===== config.mk =====
export PLATFORM = ihp-sg13g2
export DESIGN_NAME = cmov_ham_seq_flat
export DESIGN_NICKNAME = d
export VERILOG_FILES = /design/src/rtl/cmov_ham_seq_pkg.sv /design/src/rtl/cmov_ham_seq_if.sv /design/src/rtl/cmov_ham_seq_popcnt32.sv /design/src/rtl/cmov_ham_seq.sv /design/src/flat_wrapper.sv
export SDC_FILE = /design/constraint.sdc
export NUM_CORES = 1
export LEC_CHECK = 0
export ABC_AREA = 1
export BUFFER_PORTS_ARGS = -buffer_cell sg13g2_buf_2
export CORE_ASPECT_RATIO = 1.5
export CORE_UTILIZATION = 40
export DETAILED_ROUTE_END_ITERATION = 12
export HOLD_SLACK_MARGIN = 0.06
export PLACE_DENSITY_LB_ADDON = 0.12
export SLEW_MARGIN = 30
export SYNTH_ARGS = -nofsm -noshare
export SYNTH_HDL_FRONTEND = slang
export SYNTH_HIERARCHICAL = 1
export SYNTH_SLANG_ARGS = --single-unit

===== constraint.sdc =====
create_clock -name clk -period 4.5 [get_ports clk]
set_input_delay 0.45 -clock clk [delete_from_list [all_inputs] [get_ports clk]]
set_output_delay 0.45 -clock clk [all_outputs]
set_load 0.005 [all_outputs]

===== src/rtl/cmov_ham_seq_pkg.sv =====
// rtl/cmov_ham_seq_pkg.sv - shared widths, opcodes and FSM encoding for the CMOV/HAM sequencer
package cmov_ham_pkg;

    localparam int REG_IDX_W = 4;
    localparam int DATA_W    = 32;
    localparam int POP_W     = 6;

    // Command opcodes as they arrive from decode
    typedef enum logic [1:0] {
        OP_MOVE  = 2'b00,
        OP_CMOVN = 2'b01,
        OP_CMOVZ = 2'b10,
        OP_HAM   = 2'b11
    } op_e;

    // Sequencer states, kept as plain constants so the state register is a bare vector
    localparam logic [2:0] ST_IDLE  = 3'd0;
    localparam logic [2:0] ST_READ  = 3'd1;
    localparam logic [2:0] ST_EXEC  = 3'd2;
    localparam logic [2:0] ST_WRITE = 3'd3;
    localparam logic [2:0] ST_DONE  = 3'd4;

    // Write condition: conditional moves look only at the second operand
    function automatic logic write_cond(input logic [1:0] op, input logic [DATA_W-1:0] opb);
        logic w;
        case (op)
            OP_CMOVN: w = (opb != '0);
            OP_CMOVZ: w = (opb == '0);
            default:  w = 1'b1;
        endcase
        return w;
    endfunction

endpackage


===== src/rtl/cmov_ham_seq_if.sv =====
// rtl/cmov_ham_seq_if.sv - command, completion and register-bank signals of the sequencer
interface cmov_ham_if;
    import cmov_ham_pkg::*;

    logic                 cmd_valid;
    logic                 cmd_ready;
    logic [1:0]           cmd_op;
    logic [REG_IDX_W-1:0] cmd_rs;
    logic [REG_IDX_W-1:0] cmd_rt;
    logic [REG_IDX_W-1:0] cmd_rd;

    logic [REG_IDX_W-1:0] rb_rs;
    logic [REG_IDX_W-1:0] rb_rt;
    logic [REG_IDX_W-1:0] rb_rd;
    logic                 rb_read;
    logic                 rb_write;
    logic                 rb_enable;
    logic [DATA_W-1:0]    rb_in1;
    logic [DATA_W-1:0]    rb_out1;
    logic [DATA_W-1:0]    rb_out2;

    logic                 done;
    logic                 done_wrote;
    logic [DATA_W-1:0]    result;

    // Sequencer side: takes commands and bank read data, drives everything else
    modport slave (
        input  cmd_valid, cmd_op, cmd_rs, cmd_rt, cmd_rd, rb_out1, rb_out2,
        output cmd_ready, rb_rs, rb_rt, rb_rd, rb_read, rb_write, rb_enable, rb_in1,
        output done, done_wrote, result
    );

    // Environment side: decode stage plus register bank
    modport master (
        output cmd_valid, cmd_op, cmd_rs, cmd_rt, cmd_rd, rb_out1, rb_out2,
        input  cmd_ready, rb_rs, rb_rt, rb_rd, rb_read, rb_write, rb_enable, rb_in1,
        input  done, done_wrote, result
    );

endinterface


===== src/rtl/cmov_ham_seq_popcnt32.sv =====
// rtl/cmov_ham_seq_popcnt32.sv - combinational 32-bit population count
module popcnt32 (
    input  logic [31:0] i_data,
    output logic [5:0]  o_count
);

    // Ripple sum of set bits; 32 fits in 6 bits
    always_comb begin
        o_count = '0;
        for (int i = 0; i < 32; i++) begin
            o_count = o_count + {5'd0, i_data[i]};
        end
    end

endmodule


===== src/rtl/cmov_ham_seq.sv =====
// rtl/cmov_ham_seq.sv - read/exec/write sequencer for MOVE, CMOVN, CMOVZ and HAM
module cmov_ham_seq
    import cmov_ham_pkg::*;
(
    input  logic       clk,
    input  logic       reset_all,
    cmov_ham_if.slave  bus
);

    logic [2:0]           r_state;
    logic [1:0]           r_op;
    logic [REG_IDX_W-1:0] r_rs;
    logic [REG_IDX_W-1:0] r_rt;
    logic [REG_IDX_W-1:0] r_rd;
    logic [DATA_W-1:0]    r_opa;
    logic [DATA_W-1:0]    r_opb;
    logic [DATA_W-1:0]    r_calc;
    logic                 r_wr;
    logic [DATA_W-1:0]    r_result;

    logic                 w_ready;
    logic                 w_accept;
    logic [POP_W-1:0]     w_pop;
    logic [DATA_W-1:0]    w_calc;
    logic                 w_wr;

    assign w_ready  = (r_state == ST_IDLE) || (r_state == ST_DONE);
    assign w_accept = bus.cmd_valid && w_ready;

    popcnt32 u_popcnt (
        .i_data  (r_opa ^ r_opb),
        .o_count (w_pop)
    );

    assign w_calc = (r_op == OP_HAM) ? {{(DATA_W-POP_W){1'b0}}, w_pop} : r_opa;
    assign w_wr   = write_cond(r_op, r_opb);

    // Fixed READ->EXEC->WRITE->DONE walk; DONE can take the next command directly
    always_ff @(posedge clk or posedge reset_all) begin
        if (reset_all) begin
            r_state <= ST_IDLE;
        end else begin
            case (r_state)
                ST_IDLE:  r_state <= w_accept ? ST_READ : ST_IDLE;
                ST_READ:  r_state <= ST_EXEC;
                ST_EXEC:  r_state <= ST_WRITE;
                ST_WRITE: r_state <= ST_DONE;
                ST_DONE:  r_state <= w_accept ? ST_READ : ST_IDLE;
                default:  r_state <= ST_IDLE;
            endcase
        end
    end

    // Capture the command fields at acceptance; they stay stable for the whole sequence
    always_ff @(posedge clk or posedge reset_all) begin
        if (reset_all) begin
            r_op <= '0;
            r_rs <= '0;
            r_rt <= '0;
            r_rd <= '0;
        end else if (w_accept) begin
            r_op <= bus.cmd_op;
            r_rs <= bus.cmd_rs;
            r_rt <= bus.cmd_rt;
            r_rd <= bus.cmd_rd;
        end
    end

    // Bank read data is only meaningful at the edge closing READ
    always_ff @(posedge clk or posedge reset_all) begin
        if (reset_all) begin
            r_opa <= '0;
            r_opb <= '0;
        end else if (r_state == ST_READ) begin
            r_opa <= bus.rb_out1;
            r_opb <= bus.rb_out2;
        end
    end

    // Register the computed value and write decision so WRITE drives the bank from flops
    always_ff @(posedge clk or posedge reset_all) begin
        if (reset_all) begin
            r_calc <= '0;
            r_wr   <= 1'b0;
        end else if (r_state == ST_EXEC) begin
            r_calc <= w_calc;
            r_wr   <= w_wr;
        end
    end

    // Visible result changes only as the command completes, so it is valid alongside done
    always_ff @(posedge clk or posedge reset_all) begin
        if (reset_all) begin
            r_result <= '0;
        end else if (r_state == ST_WRITE) begin
            r_result <= r_calc;
        end
    end

    // Moore decode: a reset forces IDLE, which drops the strobes without waiting for a clock
    assign bus.cmd_ready  = w_ready;
    assign bus.rb_read    = (r_state == ST_READ);
    assign bus.rb_write   = (r_state == ST_WRITE) && r_wr;
    assign bus.rb_enable  = (r_state == ST_READ) || ((r_state == ST_WRITE) && r_wr);
    assign bus.rb_rs      = (r_state == ST_READ)  ? r_rs   : '0;
    assign bus.rb_rt      = (r_state == ST_READ)  ? r_rt   : '0;
    assign bus.rb_rd      = (r_state == ST_WRITE) ? r_rd   : '0;
    assign bus.rb_in1     = (r_state == ST_WRITE) ? r_calc : '0;
    assign bus.done       = (r_state == ST_DONE);
    assign bus.done_wrote = (r_state == ST_DONE) && r_wr;
    assign bus.result     = r_result;

endmodule


===== src/flat_wrapper.sv =====
// flat-port wrapper written by rule: the top's interface ports become plain ports
module cmov_ham_seq_flat import cmov_ham_pkg::*;
  (clk, reset_all, bus_cmd_valid, bus_cmd_op, bus_cmd_rs, bus_cmd_rt, bus_cmd_rd, bus_rb_out1, bus_rb_out2, bus_cmd_ready, bus_rb_rs, bus_rb_rt, bus_rb_rd, bus_rb_read, bus_rb_write, bus_rb_enable, bus_rb_in1, bus_done, bus_done_wrote, bus_result);
  cmov_ham_if bus_i ();
  input  logic clk;
  input  logic reset_all;
  input wire logic [$bits(bus_i.cmd_valid)-1:0] bus_cmd_valid;
  input wire logic [$bits(bus_i.cmd_op)-1:0] bus_cmd_op;
  input wire logic [$bits(bus_i.cmd_rs)-1:0] bus_cmd_rs;
  input wire logic [$bits(bus_i.cmd_rt)-1:0] bus_cmd_rt;
  input wire logic [$bits(bus_i.cmd_rd)-1:0] bus_cmd_rd;
  input wire logic [$bits(bus_i.rb_out1)-1:0] bus_rb_out1;
  input wire logic [$bits(bus_i.rb_out2)-1:0] bus_rb_out2;
  output wire logic [$bits(bus_i.cmd_ready)-1:0] bus_cmd_ready;
  output wire logic [$bits(bus_i.rb_rs)-1:0] bus_rb_rs;
  output wire logic [$bits(bus_i.rb_rt)-1:0] bus_rb_rt;
  output wire logic [$bits(bus_i.rb_rd)-1:0] bus_rb_rd;
  output wire logic [$bits(bus_i.rb_read)-1:0] bus_rb_read;
  output wire logic [$bits(bus_i.rb_write)-1:0] bus_rb_write;
  output wire logic [$bits(bus_i.rb_enable)-1:0] bus_rb_enable;
  output wire logic [$bits(bus_i.rb_in1)-1:0] bus_rb_in1;
  output wire logic [$bits(bus_i.done)-1:0] bus_done;
  output wire logic [$bits(bus_i.done_wrote)-1:0] bus_done_wrote;
  output wire logic [$bits(bus_i.result)-1:0] bus_result;
  assign bus_i.cmd_valid = bus_cmd_valid;
  assign bus_i.cmd_op = bus_cmd_op;
  assign bus_i.cmd_rs = bus_cmd_rs;
  assign bus_i.cmd_rt = bus_cmd_rt;
  assign bus_i.cmd_rd = bus_cmd_rd;
  assign bus_i.rb_out1 = bus_rb_out1;
  assign bus_i.rb_out2 = bus_rb_out2;
  assign bus_cmd_ready = bus_i.cmd_ready;
  assign bus_rb_rs = bus_i.rb_rs;
  assign bus_rb_rt = bus_i.rb_rt;
  assign bus_rb_rd = bus_i.rb_rd;
  assign bus_rb_read = bus_i.rb_read;
  assign bus_rb_write = bus_i.rb_write;
  assign bus_rb_enable = bus_i.rb_enable;
  assign bus_rb_in1 = bus_i.rb_in1;
  assign bus_done = bus_i.done;
  assign bus_done_wrote = bus_i.done_wrote;
  assign bus_result = bus_i.result;
  cmov_ham_seq u_core (.clk(clk), .reset_all(reset_all), .bus(bus_i));
endmodule

# Yosys cells after proc, flatten, opt, wreduce, memory -nomap -nowiden
# Index checks and enable logic that the tools add are counted.
dict set report op_classes {
  bitwise 1
  addsub 31
  muxes 8
  n_reduce_logical 9
  n_eq_ne 7
}
# op count
set op_table {}
lappend op_table {{6-bit by 1-bit adder with 6-bit output} 26}
lappend op_table {{32-bit 2-to-1 mux} 2}
lappend op_table {{32-bit logical NOT} 1}
lappend op_table {{32-bit nonzero test} 1}
lappend op_table {{32-bit XOR} 1}
lappend op_table {{4-bit 2-to-1 mux} 3}
lappend op_table {{3-bit one-hot mux with 4 select lines} 1}
lappend op_table {{5-bit by 1-bit adder with 6-bit output} 1}
lappend op_table {{3-bit by 2-bit equality test with 1-bit output (second input constant)} 2}
lappend op_table {{4-bit by 1-bit adder with 5-bit output} 1}
lappend op_table {{3-bit by 1-bit adder with 4-bit output} 1}
lappend op_table {{2-bit equality test (second input constant)} 2}
lappend op_table {{2-bit by 1-bit adder with 3-bit output} 1}
lappend op_table {{3-bit by 1-bit equality test with 1-bit output (second input constant)} 1}
lappend op_table {{3-bit equality test (second input constant)} 1}
lappend op_table {{1-bit logical AND} 3}
lappend op_table {{3-bit logical NOT} 1}
lappend op_table {{1-bit by 1-bit adder with 2-bit output} 1}
lappend op_table {{2-bit by 1-bit equality test with 1-bit output (second input constant)} 1}
lappend op_table {{1-bit logical OR} 2}
lappend op_table {{1-bit one-hot mux with 2 select lines} 1}
lappend op_table {{2-bit OR reduction} 1}
lappend op_table {{1-bit 2-to-1 mux} 1}
dict set report word_totals {
  regBits 146
  wordCells 66
  inputBits 81
  out_inout_bits 82
}

# Depth between registers and ports, before layout
# Gate-level depths: netlist of run 1.
dict set report depth {
  word_depth 33
  depth_mapped 34
  ltp_nobuf 34
}

# Modules after synthesis
# Netlist of run 1, hierarchy kept.
# module seq_area_each_um2 n_inst area_per_inst_um2 cells_each
set by_module_without_submodules {}
lappend by_module_without_submodules {cmov_ham_seq 7152.4 1 11974.8 563}
lappend by_module_without_submodules {popcnt32 0.0 1 2041.2 231}

# Worst setup path after synthesis of run 1
# Ideal clock, no wire load.
dict set report synth_path {
  path_kind {register to register}
  from {reg u_core.r_opb[3]}
  to {reg u_core.r_calc[4]}
  synth_period_minus_slack_ns 2.364
  t_arrival_ns 2.237
  path_stages_with_launch 28
  setup_slack_ns 2.136
  required_ns 4.373
  setup_time_ns 0.127
  path_buffers 0
  path_cell_list {dfrbpq_1 -> xor2_1 -> inv_1 -> nand2_2 -> nand3_1 -> nand3_1 -> nand2_1 -> nand2_1 -> nand3_1 -> nand3_1 -> nand3_1 -> nand2_1 -> nand2_1 -> nand3_1 -> nand3_1 -> nand2_2 -> nand2_2 -> nand3_1 -> nand3_1 -> o21ai_1 -> nand2_1 -> nand2_2 -> nand2_2 -> nand2_2 -> nand2_1 -> nand2_1 -> nand2_1 -> a22oi_1}
}
dict set report synth_via {
  elab_chain_cells 31
}
# element line_no
set synth_rtl {}
lappend synth_rtl {{from (decl)} cmov_ham_seq.sv:16} ;# logic [DATA_W-1:0] r_opb;
lappend synth_rtl {{from (signal assigned)} cmov_ham_seq.sv:76} ;# r_opb <= bus.rb_out2;
lappend synth_rtl {{32-bit XOR} cmov_ham_seq.sv:31} ;# .i_data (r_opa ^ r_opb),
lappend synth_rtl {{3-bit by 1-bit adder with 4-bit output} cmov_ham_seq_popcnt32.sv:11} ;# o_count = o_count + {5'd0, i_data[i]};
lappend synth_rtl {{4-bit by 1-bit adder with 5-bit output} cmov_ham_seq_popcnt32.sv:11}
lappend synth_rtl {{5-bit by 1-bit adder with 6-bit output} cmov_ham_seq_popcnt32.sv:11}
lappend synth_rtl {{6-bit by 1-bit adder with 6-bit output (26 in a row)} cmov_ham_seq_popcnt32.sv:11}
lappend synth_rtl {{net u_core.w_pop[4]} cmov_ham_seq.sv:23} ;# logic [POP_W-1:0] w_pop;
lappend synth_rtl {{32-bit 2-to-1 mux} cmov_ham_seq.sv:35} ;# assign w_calc = (r_op == OP_HAM) ? {{(DATA_W-POP_W){1'b0}}, w_pop} : r_opa;
lappend synth_rtl {{to (signal assigned)} cmov_ham_seq.sv:86} ;# r_calc <= w_calc;
lappend synth_rtl {{to (decl)} cmov_ham_seq.sv:17} ;# logic [DATA_W-1:0] r_calc;
# The timed path passes the listed nets, and every way through them passes these cells.
# A chain may end at the register's enable or synchronous reset.

# Final worst setup path of run 1
dict set report layout_path {
  from {reg u_core.r_opb[20]}
  to {reg u_core.r_calc[4]}
}
dict set report layout_via {
  elab_chain_cells 14
}
# element line_no
set layout_rtl {}
lappend layout_rtl {{32-bit XOR} cmov_ham_seq.sv:31}
lappend layout_rtl {{6-bit by 1-bit adder with 6-bit output (12 in a row)} cmov_ham_seq_popcnt32.sv:11}
lappend layout_rtl {{net u_core.w_pop[4]} cmov_ham_seq.sv:23}
lappend layout_rtl {{32-bit 2-to-1 mux} cmov_ham_seq.sv:35}
# The timed path passes the listed nets, and every way through them passes these cells.

==> impl_metrics.tcl, run 1 <==
set metrics [dict create \
    status "finished with violations" \
    violations "max-fanout violations" \
    crit-reg2reg-launch "u_core/r_opb[20]" \
    rows 60 \
    root_buffer "buf_8" \
    relSlewSlack 0.852 \
    final_cell_mix "buf_2, dfrbpq_1, inv_1" \
    setup_viol 0 \
    hold_start "bus_rb_out2[3]" \
    min_path_type "input pin to register" \
    slew_violations 0 \
    preCtsSetupSlack_ns 1.75 \
    crit_family "XOR/XNOR gates" \
    via_count 5829 \
    cts_tree "done" \
    final_nets 1120 \
    rsz0062_at_grt "false" \
    syn_nets 875 \
    ant_nets 0 \
    hold_violations 0 \
    fanout_violations 1 \
    grt-ovfl-total 0 \
    fin_cells 1051 \
    worst-path-max-fanout 4 \
    seq_area_frac_synth 0.510 \
    diodes 0 \
    rr_worst_depth 23 \
    placed_cells 988 \
    wl_metal4_um 293 \
    clk_pin_slew_ns 0.03 \
    synth_cell_types 29 \
    worst-r2r-setup-slack_ns 1.75 \
    die_x_um 188 \
    crit_path_cell_trace "xor2_1 -> xnor2_1 -> xnor2_1 -> xnor2_1 -> nor2b_1 -> nor2_1 -> xnor2_1 -> inv_1 -> nand3_1 -> nand2_1 -> nand2_1 -> nand3_1 -> and2_1 -> xnor2_1 -> nand2b_1 -> nor2b_1 -> xnor2_1 -> nand2_2 -> nand2_2 -> nand2_1 -> nand2_1 -> nand2_1 -> a22oi_1" \
    final.min_clock_period_ns 2.75 \
    critical_path.startpoint_type "register" \
    slowest_delay_ns 0.20 \
    drive_gt1_frac 0.263 \
    holdPathStages 3 \
    dieHeight_um 264 \
    cts_hold_buf 0 \
    antenna_found_initial 0 \
    portBuffers 162 \
    critical_path.most_common_cell "xnor2_1" \
    core_area_um2 34500 \
    ys_ff_latch 146 \
    die-area_um2 49600 \
    routed_wirelength_um 28200 \
    maxCapViolCount 0 \
    ctsResizeCount 0 \
    place_congestion 0.564 \
    finClkSkew_ns 0.00703 \
    syn_area_um2 14000 \
    required_ns 4.73 \
    grt_max_degree 17 \
    setup_tns_ns 0 \
    clock_latency_ns 0.37 \
    hpwl_um 22900 \
    crit_path_end_kind "register" \
    postCtsSetupBuffers 0 \
    post_drt_wl_per_cell_um 26.9 \
    final_common_cell "buf_2" \
    path_depth 23 \
    cts_inserted_buffers 49 \
    grt_use_total 0.0769 \
    tightestPinTransition_ns 0.371 \
    pin_count 163 \
    wl_metal2_um 15800 \
    clock-sinks 146 \
    cp_slowest_cell "dfrbpq_1" \
    grt_pass1_wl_um 42700 \
    max_clock_freq_ghz 0.364 \
    areaGrowthSynthToFinish_pct 20.0 \
    cts_htree_levels 5 \
    worstPathArrival_ns 2.98 \
    nWellTaps 0 \
    critPathKind "register to register" \
    grt_pass1_vias 6169 \
    critical_path_buf_inv_count 1 \
    fill_cells 2037 \
    route.metal3.wl_um 12200 \
    finalCritPeriodShare 0.611 \
    avgViaCountPerCell 5.55 \
    yosys_warnings 5 \
    drt-pass1-iter-count 4 \
    synth_area_per_cell_um2 17.7 \
    drc 0 \
    worstHoldEndpoint "u_core/r_opb[3]" \
    rr_endpoint "u_core/r_calc[4]" \
    finalWorstSetupSlack_ns 1.75 \
    clock_path_buffers 3 \
    detail_route.iter0.violations 287 \
    netlist_instances 794 \
    start_util 0.406 \
]
[cell families (layout without fill, tap and decap cells)]
kind of cell,after synthesis,after routing,synth area share
AOI/OAI and AO/OA,108,108,0.0805
xor gates and xnor gates,63,63,0.0652
DFF,146,146,0.510
and+or+nand+nor,284,284,0.174
buffers and inverters,131,388,0.0896
muxes,62,62,0.0803
[how the worst max path moves through the flow]
| stage | startpoint | end | slack [ns] |
|---|---|---|---|
| 6_report | u_core/r_opb[20] | u_core/r_calc[4] | 1.75 |
| 3_5_place_dp | u_core/r_opa[4] | u_core/r_calc[4] | 1.75 |
| 2_1_floorplan | reset_all | u_core/bus.result[0] | 1.35 |
| 4_1_cts | u_core/r_opa[4] | u_core/r_calc[4] | 1.74 |
| 3_3_place_gp | u_core/r_opb[3] | u_core/r_calc[4] | 1.83 |
| 5_1_grt | u_core/r_opa[4] | u_core/r_calc[4] | 1.38 |
[metal layers]
layer   GRT usage  share of wire  up-vias
Metal4   0.000906          0.010        0
Metal2      0.199           0.56     2616
Metal1          -              -     3167
Metal3      0.117           0.43       46
Metal5          0              0        -
[per-stage QoR]
step           hold WS (ns)   util  instance area (um2)
6_report              0.264  0.487                16800
5_1_grt               0.241  0.487                16800
4_1_cts               0.244  0.487                16800
3_5_place_dp          0.295  0.442                15200
3_3_place_gp          0.297  0.442                15200
2_1_floorplan         0.280      -                14000
[cell type report]
| cell class | count | area, um2 | share of cell area |
|---|---|---|---|
| clock buffer | 49 | 1500 | 0.0894 |
| inverter | 101 | 561 | 0.0333 |
| multi-input combinational | 517 | 5610 | 0.333 |
| timing repair buffer | 224 | 1920 | 0.114 |
| clock inverter | 14 | 76.2 | 0.00453 |
| sequential | 146 | 7150 | 0.425 |
[registers in the layout (all words and copies together) (netlist names)]
register / count
u_core/r_rt: 4
u_core/r_opb: 32
u_core/r_state: 3
u_core/r_rd: 4
u_core/r_opa: 32
u_core/r_wr: 1
u_core/r_calc: 32
u_core/r_op: 2
u_core/bus.result: 32
u_core/r_rs: 4
[worst register-to-register path, stage by stage (launching register included)]
cell and delay [ns]:
dfrbpq_1 0.20, xor2_1 0.16, xnor2_1 0.17, xnor2_1 0.16
xnor2_1 0.19, nor2b_1 0.07, nor2_1 0.10, xnor2_1 0.20
inv_1 0.08, nand3_1 0.06, nand2_1 0.08, nand2_1 0.06
nand3_1 0.11, and2_1 0.11, xnor2_1 0.11, nand2b_1 0.10
nor2b_1 0.16, xnor2_1 0.17, nand2_2 0.08, nand2_2 0.03
nand2_1 0.05, nand2_1 0.04, nand2_1 0.05, a22oi_1 0.09
[Yosys cell counts]
cell type / number / area, um2
nor2b_1: 18 / 163
a22oi_1: 6 / 65.1
nand2_1: 87 / 631
nor2_2: 34 / 370
buf_4: 11 / 160
and2_1: 5 / 45.4
xnor2_1: 20 / 290
mux2_1: 62 / 1120
a21oi_2: 4 / 58.1
nand2_2: 20 / 218
nor2_1: 52 / 377
dfrbpq_1: 146 / 7150
inv_2: 3 / 21.8
a21o_1: 32 / 406
or2_1: 3 / 27.2
a21oi_1: 36 / 327
nor3_2: 1 / 16.3
buf_16: 8 / 363
and4_1: 1 / 14.5
o21ai_1: 30 / 272
buf_2: 6 / 54.4
inv_4: 1 / 10.9
inv_1: 97 / 528
nand4_1: 1 / 10.9
xor2_1: 43 / 624
nand3_1: 57 / 517
buf_8: 5 / 118
nor2b_2: 1 / 12.7
nand2b_1: 4 / 36.3
Power of run 1 is not shown: default switching activity piles up to over one toggle a cycle in this logic, so the estimate is an artifact.
==> inputs of run 2 (changes only) <==
- ABC_AREA: 1 -> 0
- clock period: 4.5 -> 2.65 ns (I/O delays scaled with it)
==> run 2 against run 1 <==
Net effect: the run ends with max-fanout violations, negative setup slack unresolved; cell count rose by 10%; non-clock buffer count rose by 171; maximum frequency fell by 4.2%; first-iteration DRC count rose by 10%; via count rose by 14%; die area rose by 1.1%; area after synthesis rose by 1.3%; critical path type unchanged; largest cell class unchanged; highest routed layer unchanged.
==> impl_metrics.tcl, run 2 <==
set metrics [dict create \
    grtUsagemetal3 0.119 \
    die_x_um 189 \
    wl_metal2_um 17700 \
    slew_violations 0 \
    maxCapViolCount 0 \
    post_drt_wl_per_cell_um 27.1 \
    grt_pass1_wl_um 47600 \
    slowest_delay_ns 0.24 \
    detail_route.iter0.violations 317 \
    setup_viol 4 \
    synthTopCellsByArea "dfrbpq_1, mux2_1, xnor2_1" \
    final.min_clock_period_ns 2.87 \
    setup_tns_ns -0.704 \
    synth_flop_cell "dfrbpq_1" \
    grt_pass1_vias 6818 \
    synth_area_per_cell_um2 19.4 \
    die-area_um2 50200 \
    worst-path-max-fanout 7 \
    crit_path_cell_trace "xor2_1 -> xor2_1 -> xnor2_1 -> xnor2_1 -> xor2_1 -> buf_2 -> and2_1 -> a221oi_1 -> nand4_1 -> xnor2_1 -> buf_2 -> a221oi_1 -> buf_1 -> a21oi_2 -> a21oi_2 -> mux2_1 -> mux2_1 -> mux2_1" \
    cts_htree_levels 5 \
    relSlewSlack 0.851 \
    diodes 0 \
    ys_top_cells_by_count "dfrbpq_1, mux2_1, nand2_1" \
    final_common_cell "buf_1" \
    grtUsagemetal4 0.00126 \
    crit_family "XOR/XNOR gates" \
    violations "max-fanout violations, negative setup slack" \
    grt_max_degree 17 \
    core_area_um2 34700 \
    yosysMostFrequentCell "dfrbpq_1" \
    wl_metal4_um 1040 \
    finClkSkew_ns 0.0127 \
    max_clock_freq_ghz 0.349 \
    areaGrowthSynthToFinish_pct 31.6 \
    root_buffer "buf_8" \
    clk_pin_slew_ns 0.03 \
    route.metal3.wl_um 12700 \
    clock_path_buffers 3 \
    placed_cells 1059 \
    drt-pass1-iter-count 5 \
    required_ns 2.90 \
    fill_cells 1941 \
    drive_gt1_frac 0.217 \
    start_util 0.409 \
    fin_cells 1159 \
    synth_top_area_frac 0.504 \
    rows 60 \
    via_count 6620 \
    fanout_violations 1 \
    antenna_found_initial 0 \
    syn_area_um2 14200 \
    dieHeight_um 266 \
    avgViaCountPerCell 5.71 \
    whs_ns 0.0827 \
    yosys_warnings 5 \
    critPathKind "register to register" \
    status "finished with violations" \
    portBuffers 162 \
    final_cell_mix "buf_1, buf_2, dfrbpq_1" \
    cp_slowest_cell "a221oi_1" \
    critical_path_buf_inv_count 3 \
    cts_inserted_buffers 49 \
    hold_violations 0 \
    nWellTaps 0 \
    routed_wirelength_um 31500 \
    tightestPinTransition_ns 0.372 \
    finalWorstSetupSlack_ns -0.218 \
    cts_tree "done" \
    ant_nets 0 \
    ys_ff_latch 146 \
    worstPathArrival_ns 3.12 \
    gr-max-usage-layer "Metal2" \
    seq_area_frac_synth 0.504 \
    use_metal2 0.229 \
    preCtsSetupSlack_ns -0.176 \
    crit_path_end_kind "register" \
    critical_path.startpoint_type "register" \
    syn_nets 813 \
    final_nets 1228 \
    synth_cell_types 36 \
    grt-ovfl-total 0 \
    netlist_instances 732 \
    pin_count 163 \
    clock_latency_ns 0.38 \
    grt_use_total 0.0838 \
    synth_top_area_cell "dfrbpq_1" \
    min_path_type "input pin to register" \
    hpwl_um 25300 \
    clock-sinks 146 \
    drc 0 \
    rsz0062_at_grt "true" \
    place_congestion 0.545 \
    finalCritPeriodShare 1.08 \
]
-- run 2: cell types whose count changed after synthesis, sizes merged, moves of 10 or more --
cell	change
nor2	-64
nor4	+13
nand2	-20
o21ai	+16
inv	-87
nor3	+10
mux2	+64
xnor2	+23
and2	+54
nand3	-50
nor2b	-12
a21oi	-11
a21o	-25
-- run 2: worst paths after layout --
path | slack [ns] | cells after the start | end | start
min reg2reg | 0.30 | 2 | u_core/r_calc[21] | u_core/r_calc[21]
max reg2reg | -0.22 | 18 | u_core/r_calc[4] | u_core/r_opa[3]
min | 0.08 | 2 | u_core/r_opb[27] | bus_rb_out2[27]
min in group asynchronous | 0.30 | 3 | u_core/r_state[2] | reset_all
max in group asynchronous | 1.75 | 5 | u_core/r_opb[25] | reset_all
max | -0.22 | 18 | u_core/r_calc[4] | u_core/r_opa[3]
-- run 2: routing by layer --
metal | share of wire | up-vias
Metal1 | - | 3492
Metal2 | 0.56 | 2978
Metal3 | 0.40 | 150
Metal4 | 0.033 | 0
Metal5 | 0 | -
-- run 2: what timing repair did --
item,4_1_cts,5_1_grt
endpoints found under the setup margin,4,5
gates resized for setup,3,17
setup buffers,8,16
hold buffers,1,13
pin swaps,7,27
hold endpoints to repair,1,13
-- run 2: per-stage QoR --
stage / util / instance area, um2
final: 0.538 / 18700
after detailed placement: 0.479 / 16600
after global placement: 0.479 / 16600
after CTS: 0.527 / 18300
after floorplan: - / 14200
after global routing: 0.538 / 18700
-- run 2: cell families (layout without fill, tap and decap cells) --
family / after synthesis / in the layout / share of synthesized area
simple gates: 233 / 233 / 0.142
flops: 146 / 146 / 0.504
mux: 126 / 126 / 0.161
compound gates: 96 / 96 / 0.0673
xor+xnor: 86 / 86 / 0.0879
buf+inv: 45 / 472 / 0.0378
-- run 2: cell type report --
class                           count  area [um2]  area share
Sequential cell                   146        7160       0.383
Multi-Input combinational cell    541        6550       0.350
Timing Repair Buffer              395        3320       0.178
Clock buffer                       49        1500      0.0805
Inverter                           14        78.0     0.00417
Clock inverter                     14        76.2     0.00408
Power of run 2 is left out for the same reason.
==> inputs of run 3 (changes only) <==
- BUFFER_PORTS_ARGS: -buffer_cell sg13g2_buf_2 -> -buffer_cell sg13g2_buf_4
- RECOVER_POWER: not set -> 100
==> run 3 against run 2 <==
Net effect: cell area up 3.6%; count of clock-buffer cells in the layout unchanged; flip-flop and latch count unchanged; via count down 1.8%; the run still ends with max-fanout violations, negative setup slack unresolved; clock skew down 0.0054 ns.
==> impl_metrics.tcl, run 3 (synthesis results as in run 2) <==
set metrics [dict create \
    crit_end "u_core/r_calc[2]" \
    finalWorstSetupSlack_ns -0.147 \
    status "finished with violations" \
    crit-reg2reg-launch "u_core/r_opb[22]" \
    clock_path_buffers 3 \
    cp_slowest_cell "dfrbpq_1" \
    dpl_cell_area_um2 17500 \
    drc 0 \
    fanout_violations 1 \
    routed_wirelength_um 31400 \
    critical_path.startpoint_type "register" \
    fill_cells 1882 \
    path_depth 21 \
    clk_pin_slew_ns 0.03 \
    final_nets 1207 \
    rr_worst_depth 21 \
    portBuffers 162 \
    rsz0062_at_grt "true" \
    grt_pass1_vias 6538 \
    via_count 6501 \
    setup_tns_ns -0.530 \
    core_area_um2 34700 \
    die_x_um 189 \
    areaGrowthSynthToFinish_pct 36.3 \
    crit_path_cell_trace "xor2_1 -> buf_8 -> xnor2_1 -> xnor2_1 -> xnor2_1 -> buf_2 -> buf_1 -> or2_2 -> a221oi_1 -> nand4_1 -> xnor2_1 -> buf_1 -> buf_2 -> o21ai_1 -> nand3_1 -> buf_4 -> xnor2_1 -> buf_1 -> xnor2_1 -> mux2_1 -> mux2_1" \
    dieHeight_um 266 \
    cts_tree "done" \
    slowest_delay_ns 0.19 \
    hold_violations 0 \
    hpwl_um 25400 \
    violations "max-fanout violations, negative setup slack" \
    drive_gt1_frac 0.145 \
    worst-path-max-fanout 6 \
    start_util 0.409 \
    clock_latency_ns 0.36 \
    critPathKind "register to register" \
    setup_viol 4 \
    min_path_type "input pin to register" \
    worstPathArrival_ns 3.04 \
    grt-ovfl-total 0 \
    rr_endpoint "u_core/r_calc[2]" \
    grt_pass1_wl_um 47700 \
    grt_max_degree 17 \
    root_buffer "buf_8" \
    drt-pass1-iter-count 4 \
    critical_path.most_common_cell "xnor2_1" \
    antenna_found_initial 0 \
    final_area_um2 19400 \
    final.min_clock_period_ns 2.80 \
    diodes 0 \
    cts_inserted_buffers 49 \
    finClkSkew_ns 0.00733 \
    die-area_um2 50200 \
    avgViaCountPerCell 5.71 \
    crit_path_end_kind "register" \
    maxCapViolCount 0 \
    rows 60 \
    max_clock_freq_ghz 0.358 \
    preCtsSetupSlack_ns -0.187 \
    crit_family "XOR/XNOR gates" \
    finalCritPeriodShare 1.06 \
    cts_htree_levels 5 \
    crit_path_start "u_core/r_opb[22]" \
    clock-sinks 146 \
    worst-r2r-setup-slack_ns -0.15 \
    detail_route.iter0.violations 362 \
    slew_violations 0 \
    nWellTaps 0 \
    critical_path_buf_inv_count 7 \
    grt_use_total 0.0841 \
    required_ns 2.90 \
    ant_nets 0 \
    tightestPinTransition_ns 0.761 \
    final_common_cell "buf_1" \
    place_congestion 0.551 \
    final_cell_mix "buf_1, dfrbpq_1, mux2_1" \
    relSlewSlack 0.697 \
    post_drt_wl_per_cell_um 27.6 \
    pin_count 163 \
]
[run 3: area by class of cell]
class	instances	area (um2)	share of cell area
clock inverter	14	76.2	0.00394
sequential	146	7160	0.370
multi-input combinational	541	6560	0.339
inverter	14	76.2	0.00394
clock buffer	49	1500	0.0777
timing repair buffer	374	3980	0.205
[run 3: layer usage]
metal   GRT usage  share of wire  vias up  routed length (um)
Metal5          0              0        -                   0
Metal1          -              -     3448                   -
Metal3      0.120           0.40      185               12600
Metal4    0.00208          0.039        0                1220
Metal2      0.228           0.56     2868               17600
[run 3: per-stage QoR]
step                utilization  instances  hold WS, ns
CTS                       0.554       1130       0.0602
finish                    0.557       1138       0.0882
global route              0.557       1138       0.0618
detailed placement        0.503       1051        0.290
floorplan                     -        732        0.271
global placement          0.503       1051        0.286
[run 3: what timing repair did]
item | 4_1_cts | 5_1_grt
resized for setup | 16 | 8
setup buffers | 16 | 8
endpoints found under the hold margin | 0 | 3
hold buffers | 0 | 3
pin swaps | 27 | 22
endpoints found under the setup margin | 4 | 5
[run 3: how the worst min path moves through the flow]
stage                           start                 to  slack, ns  cells after the start
global placement    u_core/r_calc[13]  u_core/r_calc[13]       0.29                      2
floorplan           u_core/r_calc[10]  u_core/r_calc[10]       0.27                      2
finish                bus_rb_out2[20]   u_core/r_opb[20]       0.09                      2
detailed placement  u_core/r_calc[27]  u_core/r_calc[27]       0.29                      2
CTS                   bus_rb_out2[11]   u_core/r_opb[11]       0.06                      2
global route           bus_rb_out2[0]    u_core/r_opb[0]       0.06                      2
Power of run 3 is left out for the same reason.
